<file path="src/rtl/gbtx_daq_pkg.sv">
// Shared widths, idle encoding and FSM states for the GBTx DAQ packet arbiter.
package gbtx_daq_pkg;
    localparam int DAQ_W      = 18;
    localparam int DAQ_WORD_W = 19;
    localparam logic [DAQ_WORD_W-1:0] IDLE_WORD = 19'h40000;

    typedef enum logic [1:0] {
        IDLE = 2'd0,
        SEND = 2'd1,
        GAP  = 2'd2
    } state_t;
endpackage

</file>
<file path="src/rtl/gbtx_daq_arb_rr.sv">
// Round-robin picker: combinational one-hot grant, pointer advances past the winner on upd_i.
// Zero latency from req_i to gnt_o; no backpressure of its own.
module rr_arbiter #(
    parameter int N = 2
) (
    input  logic         clk,
    input  logic         rst_n,
    input  logic [N-1:0] req_i,
    input  logic         upd_i,
    output logic [N-1:0] gnt_o
);
    localparam int PW = (N > 1) ? $clog2(N) : 1;

    logic [PW-1:0]  ptr_q, ptr_d;
    logic [2*N-1:0] req2;
    logic [N-1:0]   rot;
    logic           found;
    int             off, pos, nxt;

    // Rotate requests so bit 0 is the first candidate, then map the winner back.
    always_comb begin
        req2  = {req_i, req_i} >> ptr_q;
        rot   = req2[N-1:0];
        found = 1'b0;
        off   = 0;
        for (int k = 0; k < N; k++) begin
            if (!found && rot[k]) begin
                off   = k;
                found = 1'b1;
            end
        end
        pos = int'(ptr_q) + off;
        if (pos >= N) pos = pos - N;
        nxt   = (pos + 1 == N) ? 0 : pos + 1;
        gnt_o = found ? (N'(1) << pos) : '0;
        ptr_d = PW'(nxt);
    end

    always_ff @(posedge clk or negedge rst_n) begin
        if (!rst_n)     ptr_q <= '0;
        else if (upd_i) ptr_q <= ptr_d;
    end
endmodule

</file>
<file path="src/rtl/gbtx_daq_arb.sv">
// Packet-atomic round-robin arbiter into the GBTx daq_word; words appear 1 cycle after transfer.
// Only the granted source sees ready; new grants wait for enable and synchronised tx-ready.
module gbtx_daq_arb
    import gbtx_daq_pkg::*;
#(
    parameter int N_SRC   = 2,
    parameter int MAX_PKT = 512,
    parameter int GAP_CYC = 2
) (
    input  logic                   clk,
    input  logic                   rst_n,
    input  logic [N_SRC-1:0]       src_valid,
    input  logic [DAQ_W*N_SRC-1:0] src_data,
    input  logic [N_SRC-1:0]       src_last,
    output logic [N_SRC-1:0]       src_ready,
    input  logic                   gbt_txrdy,
    input  logic                   enable,
    output logic [DAQ_WORD_W-1:0]  daq_word,
    output logic [N_SRC-1:0]       grant,
    output logic                   busy,
    output logic                   trunc_err,
    output logic [15:0]            pkt_cnt
);
    localparam int CW = $clog2(MAX_PKT + 1);
    localparam int GW = (GAP_CYC > 1) ? $clog2(GAP_CYC) : 1;

    state_t                  state_q, state_d;
    logic [1:0]              sync_q;
    logic                    txrdy_s;
    logic [N_SRC-1:0]        grant_q, grant_d, rr_gnt;
    logic [CW-1:0]           wcnt_q, wcnt_d;
    logic [GW-1:0]           gcnt_q, gcnt_d;
    logic [DAQ_WORD_W-1:0]   daq_q, daq_d;
    logic [15:0]             pkt_q, pkt_d;
    logic                    trunc_q, trunc_d;
    logic [DAQ_W-1:0]        sel_dat;
    logic                    sel_vld, sel_last, xfer, arb_go;

    assign txrdy_s = sync_q[1];
    assign arb_go  = (state_q == IDLE) && enable && txrdy_s && (|src_valid);

    rr_arbiter #(.N(N_SRC)) u_rr (
        .clk   (clk),
        .rst_n (rst_n),
        .req_i (src_valid),
        .upd_i (arb_go),
        .gnt_o (rr_gnt)
    );

    always_comb begin
        sel_dat  = '0;
        sel_vld  = 1'b0;
        sel_last = 1'b0;
        for (int i = 0; i < N_SRC; i++) begin
            if (grant_q[i]) begin
                sel_dat  = src_data[DAQ_W*i +: DAQ_W];
                sel_vld  = src_valid[i];
                sel_last = src_last[i];
            end
        end
    end

    assign xfer      = (state_q == SEND) && sel_vld;
    assign src_ready = (state_q == SEND) ? grant_q : '0;

    always_comb begin
        state_d = state_q;
        grant_d = grant_q;
        wcnt_d  = wcnt_q;
        gcnt_d  = gcnt_q;
        daq_d   = IDLE_WORD;
        pkt_d   = pkt_q;
        trunc_d = trunc_q;
        case (state_q)
            IDLE: begin
                if (arb_go) begin
                    grant_d = rr_gnt;
                    wcnt_d  = '0;
                    state_d = SEND;
                end
            end
            SEND: begin
                if (xfer) begin
                    daq_d  = {1'b0, sel_dat};
                    wcnt_d = wcnt_q + 1'b1;
                    // The MAX_PKT-th word closes the packet even without last.
                    if (sel_last || (wcnt_q == CW'(MAX_PKT - 1))) begin
                        grant_d = '0;
                        pkt_d   = pkt_q + 16'd1;
                        gcnt_d  = '0;
                        if (!sel_last) trunc_d = 1'b1;
                        state_d = (GAP_CYC > 0) ? GAP : IDLE;
                    end
                end
            end
            GAP: begin
                if (gcnt_q == GW'(GAP_CYC - 1)) state_d = IDLE;
                else                            gcnt_d  = gcnt_q + 1'b1;
            end
            default: state_d = IDLE;
        endcase
    end

    always_ff @(posedge clk or negedge rst_n) begin
        if (!rst_n) begin
            state_q <= IDLE;
            sync_q  <= 2'b00;
            grant_q <= '0;
            wcnt_q  <= '0;
            gcnt_q  <= '0;
            daq_q   <= IDLE_WORD;
            pkt_q   <= '0;
            trunc_q <= 1'b0;
        end else begin
            state_q <= state_d;
            sync_q  <= {sync_q[0], gbt_txrdy};
            grant_q <= grant_d;
            wcnt_q  <= wcnt_d;
            gcnt_q  <= gcnt_d;
            daq_q   <= daq_d;
            pkt_q   <= pkt_d;
            trunc_q <= trunc_d;
        end
    end

    assign daq_word  = daq_q;
    assign grant     = grant_q;
    assign busy      = (state_q != IDLE);
    assign trunc_err = trunc_q;
    assign pkt_cnt   = pkt_q;
endmodule
</file>
<file path="config.mk">
export PLATFORM = asap7
export DESIGN_NAME = gbtx_daq_arb
export DESIGN_NICKNAME = d
export VERILOG_FILES = /design/src/rtl/gbtx_daq_pkg.sv /design/src/rtl/gbtx_daq_arb_rr.sv /design/src/rtl/gbtx_daq_arb.sv
export SDC_FILE = /design/constraint.sdc
export NUM_CORES = 1
export LEC_CHECK = 0
export BUFFER_PORTS_ARGS = -buffer_cell BUFx2_ASAP7_75t_R
export CAP_MARGIN = 20
export CORE_ASPECT_RATIO = 0.9
export CORE_MARGIN = 2.5
export CORE_UTILIZATION = 30
export CORNER = WC
export DETAILED_ROUTE_END_ITERATION = 12
export PLACE_DENSITY = 0.5
export SYNTH_ARGS = -nofsm -noshare
export SYNTH_HDL_FRONTEND = slang
export SYNTH_SLANG_ARGS = --single-unit
</file>
<file path="constraint.sdc">
# times in ps, capacitances in fF
create_clock -name clk -period 570 [get_ports clk]
set_input_delay 114 -clock clk [delete_from_list [all_inputs] [get_ports clk]]
set_output_delay 114 -clock clk [all_outputs]
set_load 2 [all_outputs]
</file>
==> impl_metrics.toml, run 1 <==
[clocking]
hold_buffers = 0
insertion_delay_ps = 90
tritoncts = "built"
htree_levels = 2
cts_buffer_depth = 2
cts_buffers = 5
cts_setup_buffers = 0
clockRootBuffer = "BUFx4"
clock-sinks = 54
clk_pin_slew_ps = 46
cts-resized-gates = 0

[worst_setup_path]
worst_setup_path_start_kind = "flip-flop"
worstPathArrival_ps = 389
crit_fanout = 19
critPathRequiredTime_ps = 456
crit_type = "reg2out"
endpoint_kind = "primary output"

[sta]
fmax_mhz = 1988
drv_slew = 0
fin_crit_ps = 503.0
finalSetupViolCount = 0
post-route-period-util = 0.8824
fin_tns_setup_ps = 0
slew_headroom = 0.3766
rsz0062_at_grt = "no"
tightest_slew_ps = 199.5
finalHoldViolCount = 0
holdWs_ps = 19.36
fin_skew_ps = 8.831

[finish]
final_area_um2 = 50.40
diodes = 0
area_growth_pct = 28.42
final_cell_count_no_fill = 486
fin_nets = 451
drive_gt1_frac = 0.3529

[synthesis]
ys_warn_count = 1
ys_ff_latch = 54
synthDominantCellAreaShare = 0.5215
syn_avg_cell_area_um2 = 0.1454
async_reset_ff_frac = 1.000
syn_inst = 270
synth.most_common_cell = "DFFASRHQNx1"
syn_area_um2 = 39.25
synth_area_leaders = "DFFASRHQNx1 (52%), AND2x2 (6.0%), INVx1 (5.7%)"
synth_ff_type = "DFFASRHQNx1"
yosysSeqAreaShare = 0.5215
yosysTopAreaCell = "DFFASRHQNx1"
synth.top_cells.by_count = "DFFASRHQNx1 (54), INVx1 (51), AND2x2 (27)"
synth_cell_types = 28

[drt]
drt-initial-drc-count = 78
vias = 2833
wl_per_cell_um = 1.942
dr.pass1.iters = 2
wirelength_um = 944
viasPerCell = 5.829
drc_errors = 0
ant_nets = 0

[placed_design]
dp.cells = 478
dp_hpwl_um = 751.9
placed_cell_area_um2 = 49.40
gp_congestion = 0.5351
portBuffers = 84

[power]
p_leak_uw = 0.5169
clkPwrFrac = 0.178
power_frac_comb = 0.427
powerDensity_nw_per_um2 = 5034
p_switching_uw = 103.5
p_int_uw = 149.7
vdd_drop_max_uv = 1206
p_seq_frac = 0.395
p_sw_frac = 0.4078

[floorplanning]
rows = 39
num_io_pins = 85
die_x_um = 17.06
fp.dieArea_um2 = 270.3
die_h_um = 15.85
initial_utilization = 0.3109
fp.coreArea_um2 = 126.2

[run_status]
status = "finished clean"

[min_path]
hp-class = "in2reg"

[flow_run]
maxCapViolCount = 0

[global_route]
grt_max_degree = 30
overflow = 0
track_usage = 0.04235
grt_pass1_wl_um = 1409
grt_pass1_vias = 2571
==> worst max-delay path: stages, from the launching register on <==
cell and delay [ps]:
DFFASRHQNx1 111, INVx1 50, BUFx2 83, BUFx2 54
==> placed cells by master, fill, tap and decap left out, types with 5 or more instances in the layout <==
cell type    instances
XNOR2x1              6
OR3x1               13
DFFASRHQNx1         54
INVx1               51
NAND2x1              8
BUFx4                5
AND3x1              24
OR4x1               11
AND2x2              27
XNOR2x2              6
TIEHIx1             54
AO21x1              21
OAI21x1              8
BUFx2               89
==> metal layers <==
| metal | global-route usage | part of all wire | routed length (um) |
|---|---|---|---|
| M2 | 0.08895 | 0.38 | 354 |
| M3 | 0.07156 | 0.40 | 381 |
| M4 | 0.01783 | 0.094 | 89 |
| M5 | 0.03272 | 0.13 | 119 |
| M6 | 0 | 0 | 0 |
| M7 | 0 | 0 | 0 |
==> power by group through the flow <==
| stage | clock network, uW | logic (uW) | registers (uW) |
|---|---|---|---|
| global placement | 0 | 110 | 102 |
| detailed placement | 0 | 110 | 102 |
| floorplan | 0 | 86.7 | 99.2 |
| CTS | 47.2 | 110 | 100 |
| global route | 50.0 | 116 | 102 |
| finish | 45.2 | 108 | 100 |
==> cell families after synthesis <==
group,after synthesis,share of synthesized area
and+or+nand+nor,94,0.2188
buffers and inverters,64,0.08284
DFF,54,0.5215
AOI/OAI and AO/OA,43,0.1163
xor gates and xnor gates,14,0.05944
other,1,0.001114
==> worst paths after layout <==
check | to | start | slack (ps) | cells after the start
hold / removal | sync_q[0]$_DFF_PN0_ | gbt_txrdy | 19 | 1
min in group asynchronous | daq_word[10]$_DFF_PN0_ | rst_n | 51 | 1
hold reg to reg | sync_q[1]$_DFF_PN0_ | sync_q[0]$_DFF_PN0_ | 67 | 1
setup / recovery | grant[1] | grant[1]$_DFFE_PN0P_ | 67 | 3
max in group asynchronous | pkt_cnt[2]$_DFFE_PN0P_ | rst_n | 360 | 2
setup reg to reg | pkt_cnt[9]$_DFFE_PN0P_ | wcnt_q[0]$_DFFE_PN0P_ | 67 | 5
==> sequential cells by signal, summed over array words and instances (netlist names) <==
name and cells:
daq_word 19, gcnt_q 1, grant 2, pkt_cnt 16
state_q 2, sync_q 2, trunc_err 1, u_rr.ptr_q 1
wcnt_q 10
==> metrics by stage <==
stage	setup slack, ps	util	total power [uW]
6_report	67.03	0.3993	253.7
5_1_grt	40.17	0.3993	267.6
4_1_cts	58.87	0.3993	257.9
3_5_place_dp	71.69	0.3913	212.3
3_3_place_gp	77.55	0.3913	212.3
2_1_floorplan	107.8	-	185.9
==> layout make-up <==
type,instances,area (um^2)
multi-input cells,151,15.48
tie cells,54,2.362
inverters,51,2.231
fillers,681,75.83
clock buffers,5,0.5103
clock inverters,3,0.4957
repair buffers,90,6.576
flip-flops and latches,54,20.47
well taps,78,2.274
Power figures use the tool's default switching activity.
==> run 2: changes to the inputs <==
--- a/config.mk
+++ b/config.mk
@@ -8,7 +8,7 @@
 export BUFFER_PORTS_ARGS = -buffer_cell BUFx2_ASAP7_75t_R
 export CAP_MARGIN = 20
 export CORE_ASPECT_RATIO = 0.9
-export CORE_MARGIN = 2.5
+export CORE_MARGIN = 1.2
 export CORE_UTILIZATION = 30
 export CORNER = WC
 export DETAILED_ROUTE_END_ITERATION = 12
==> constraint.sdc (replaced) <==
# times in ps, capacitances in fF
create_clock -name clk -period 570 [get_ports clk]
set_input_delay 57 -clock clk [delete_from_list [all_inputs] [get_ports clk]]
set_output_delay 57 -clock clk [all_outputs]
set_load 2 [all_outputs]
==> impl_metrics.toml, run 2 (same netlist as run 1, synthesis figures left out) <==
[run_status]
status = "finished clean"

[drt]
vias = 2860
viasPerCell = 5.849
ant_nets = 0
wirelength_um = 838
wl_per_cell_um = 1.714
drc_errors = 0
drt-initial-drc-count = 40
dr.pass1.iters = 4

[placed_design]
dp_hpwl_um = 641.5
gp_congestion = 0.5532
dp.cells = 478
portBuffers = 84

[sta]
fin_tns_setup_ps = 0
holdWs_ps = 13.60
drv_slew = 0
rsz0062_at_grt = "no"
finalHoldViolCount = 0
fin_skew_ps = 5.909
fin_crit_ps = 505.8
post-route-period-util = 0.8874
finalSetupViolCount = 0
fmax_mhz = 1977
slew_headroom = 0.4145
tightest_slew_ps = 187.3

[clocking]
clock-sinks = 54
htree_levels = 2
cts_buffer_depth = 2
clk_pin_slew_ps = 43
insertion_delay_ps = 86
tritoncts = "built"
cts-resized-gates = 0
clockRootBuffer = "BUFx4"
cts_setup_buffers = 0
cts_buffers = 5

[floorplanning]
rows = 39
fp.coreArea_um2 = 126.2
num_io_pins = 85
initial_utilization = 0.3109
die_x_um = 14.46
die_h_um = 13.25
fp.dieArea_um2 = 191.5

[worst_setup_path]
critical-path-slowest-cell = "DFFASRHQNx1"
critPathBufInv = 3
crit_type = "reg2out"
crit_cells = 4
endpoint_kind = "primary output"
crit_fanout = 15
critical-path-top-delay-family = "buffers and inverters"
r2r.worst_path.cells = 5
worst_setup_path_start_kind = "flip-flop"
crit_top_cell = "BUFx2"
crit_chain = "INVx1, BUFx2, AND3x1, BUFx2"
cp_slowest_stage_delay_ps = 114
worstPathArrival_ps = 449
critPathRequiredTime_ps = 513

[global_route]
track_usage = 0.05404
overflow = 0
grt_pass1_vias = 2747
grt_pass1_wl_um = 1329
grt_max_degree = 39

[power]
p_leak_uw = 0.5232
powerDensity_nw_per_um2 = 5131
vdd_drop_max_uv = 1121

[finish]
final_cell_count_no_fill = 489
drive_gt1_frac = 0.3577
mostFrequentLayoutCell = "BUFx2"
fin_nets = 454
area_growth_pct = 28.86
final_cell_mix = "BUFx2 (93), DFFASRHQNx1 (54), TIEHIx1 (54)"
diodes = 0
utilization = 0.4007
largest_register_ffs = 19

[flow_run]
maxCapViolCount = 0

[min_path]
hp-class = "in2reg"
min_path_cells = 2
==> run 2: cell types whose count changed in the layout (fill, tap and decap cells not counted) <==
cell / delta
INVx4: -2
BUFx2: +4
BUFx10: +1
BUFx8: +1
CKINVDCx5p33: -1
==> run 2: metrics by stage <==
step	setup slack (ps)	instance area [um^2]	power, uW
detailed placement	72.79	49.40	211.9
CTS	61.30	50.58	262.8
global route	40.58	50.58	271.8
global placement	77.89	49.40	211.7
floorplan	107.8	41.57	185.9
finish	64.19	50.58	259.5
==> run 2: final cells by class <==
type / instances / area [um^2]
timing repair buffer: 93 / 6.794
clock buffer: 8 / 0.9623
multi-input combinational: 151 / 15.48
fill: 705 / 75.66
sequential: 54 / 20.47
tap: 78 / 2.274
tie: 54 / 2.362
inverter: 51 / 2.231
==> run 2: power breakdown <==
group / internal (uW) / total (uW) / switching (uW)
clock: 24.1 / 50.3 / 26.1
sequential: 86.2 / 100 / 14.1
combinational: 49.2 / 109 / 59.3
total: 159 / 259 / 99.5
==> run 2: final timing paths <==
check                                 startpoint  slack, ps                      end
setup / recovery            grant[1]$_DFFE_PN0P_         64             src_ready[1]
hold / removal                      src_valid[1]         14     grant[1]$_DFFE_PN0P_
setup reg to reg           wcnt_q[0]$_DFFE_PN0P_         67   pkt_cnt[9]$_DFFE_PN0P_
hold reg to reg              sync_q[0]$_DFF_PN0_         68      sync_q[1]$_DFF_PN0_
max in group asynchronous                  rst_n        400  pkt_cnt[15]$_DFFE_PN0P_
min in group asynchronous                  rst_n         14   pkt_cnt[2]$_DFFE_PN0P_
==> run 2: metal layers <==
layer	wire length, um	vias up	GRT usage
M1	-	1091	-
M2	335	1531	0.1196
M3	374	167	0.09567
M4	50	71	0.01559
M5	77	0	0.03800
M6	0	0	0
M7	0	-	0
==> run 2: repair_timing <==
item	in CTS	in global routing
hold endpoints to repair	37	0
hold buffers	3	0
endpoints found under the setup margin	0	0
==> run 3: changes to the inputs <==
--- a/config.mk
+++ b/config.mk
@@ -9,10 +9,10 @@
 export CAP_MARGIN = 20
 export CORE_ASPECT_RATIO = 0.9
 export CORE_MARGIN = 1.2
-export CORE_UTILIZATION = 30
+export CORE_UTILIZATION = 45
 export CORNER = WC
 export DETAILED_ROUTE_END_ITERATION = 12
-export PLACE_DENSITY = 0.5
+export PLACE_DENSITY = 0.69
 export SYNTH_ARGS = -nofsm -noshare
 export SYNTH_HDL_FRONTEND = slang
 export SYNTH_SLANG_ARGS = --single-unit
==> impl_metrics.toml, run 3 (same netlist as run 1, synthesis figures left out) <==
[clocking]
tritoncts = "built"
clock-sinks = 54
clk_pin_slew_ps = 68
clockRootBuffer = "BUFx2"
insertion_delay_ps = 84
cts_buffers = 5
cts_setup_buffers = 0
htree_levels = 2
cts_buffer_depth = 2

[power]
vdd_drop_max_uv = 1709
powerDensity_nw_per_um2 = 5032
p_leak_uw = 0.5187

[floorplanning]
num_io_pins = 85
die_x_um = 12.24
fp.coreArea_um2 = 84.45
rows = 32
die_h_um = 11.26
initial_utilization = 0.4648
fp.dieArea_um2 = 137.9

[worst_setup_path]
critPathRequiredTime_ps = 630
crit_type = "reg2reg"
critical-path-top-delay-family = "compound AO/OA/AOI/OAI gates"
critical-path-slowest-cell = "DFFASRHQNx1"
crit_fanout = 18
worstPathArrival_ps = 573
worst_setup_path_start_kind = "flip-flop"
crit_chain = "INVx1, AOI22x1, AO211x2, OR4x2, XNOR2x2"
critPathBufInv = 1
endpoint_kind = "flip-flop"
cp_slowest_stage_delay_ps = 117

[sta]
post-route-period-util = 0.9005
fin_crit_ps = 513.3
drv_slew = 0
slew_headroom = 0.2465
fin_tns_setup_ps = 0
tightest_slew_ps = 241.1
fin_skew_ps = 9.179
finalSetupViolCount = 0
rsz0062_at_grt = "no"
fmax_mhz = 1948
finalHoldViolCount = 0

[placed_design]
placed_cell_area_um2 = 48.92
gp_congestion = 0.5384
portBuffers = 84
dp_hpwl_um = 598.2
dp.cells = 463

[drt]
drt-initial-drc-count = 73
wl_per_cell_um = 1.603
drc_errors = 0
viasPerCell = 5.903
vias = 2798
wirelength_um = 760
ant_nets = 0
dr.pass1.iters = 3

[run_status]
status = "finished clean"

[finish]
largest_register_ffs = 19
diodes = 0
num-fill-cells = 480
area_growth_pct = 27.27
final_area_um2 = 49.95
fin_nets = 453
final_cell_mix = "BUFx2 (97), DFFASRHQNx1 (54), TIEHIx1 (54)"
utilization = 0.5915
drive_gt1_frac = 0.3561
mostFrequentLayoutCell = "BUFx2"
final_cell_count_no_fill = 474

[global_route]
grt_pass1_vias = 2616
overflow = 0
grt_pass1_wl_um = 1236
grt_max_degree = 36
track_usage = 0.06886

[min_path]
hp-class = "in2async"

[flow_run]
maxCapViolCount = 0
run 3: final cells by class:
class                           count  area (um^2)  area share
Sequential cell                    54        20.47      0.4098
Multi-Input combinational cell    151        15.48      0.3100
Inverter                           51        2.231     0.04466
Clock buffer                        8       0.8165     0.01635
Tap cell                           64        1.866     0.03736
Tie cell                           54        2.362     0.04729
Timing Repair Buffer               92        6.721      0.1346
run 3: report_power, final:
group	internal (uW)	total, uW	switching [uW]
Clock	18.8	44.0	25.1
Sequential	86.1	100	14.0
Combinational	48.6	107	58.1
Total	154	251	97.3
run 3: worst paths after layout:
check                                           from                     end  slack [ps]  depth (start not counted)
worst max-delay path            grant[1]$_DFFE_PN0P_  pkt_cnt[9]$_DFFE_PN0P_          57                          5
worst min-delay path                           rst_n  daq_word[14]$_DFF_PN0_           5                          1
worst max register to register  grant[1]$_DFFE_PN0P_  pkt_cnt[9]$_DFFE_PN0P_          57                          5
worst min register to register   sync_q[0]$_DFF_PN0_     sync_q[1]$_DFF_PN0_          67                          1
max in group asynchronous                      rst_n  pkt_cnt[7]$_DFFE_PN0P_         410                          2
min in group clk                           gbt_txrdy     sync_q[0]$_DFF_PN0_          13                          3
run 3: routing by layer:
layer,track usage,up-vias,wire [um]
M7,0,-,0
M6,0,0,0
M5,0.02534,0,52
M4,0.02136,59,66
M3,0.1323,159,346
M2,0.1587,1491,295
M1,-,1089,-
run 3: worst reg2reg max path: stages, from the launching register on:
cell and delay, ps:
DFFASRHQNx1 117, INVx1 82, AOI22x1 71, AO211x2 90
OR4x2 85, XNOR2x2 45
run 3: what timing repair did:
item	in CTS	in global routing
gates resized for setup	0	0
hold buffers	2	1
hold endpoints to repair	1	1
run 3: metrics by stage:
stage / power (uW) / setup slack (ps) / hold WS (ps)
after CTS: 253.4 / 58.28 / 2.615
after global routing: 262.7 / 39.06 / 2.984
after detailed placement: 209.9 / 68.26 / 64.18
after global placement: 208.8 / 76.42 / 63.82
final: 251.3 / 56.72 / 5.036
after floorplan: 185.9 / 107.8 / 14.16
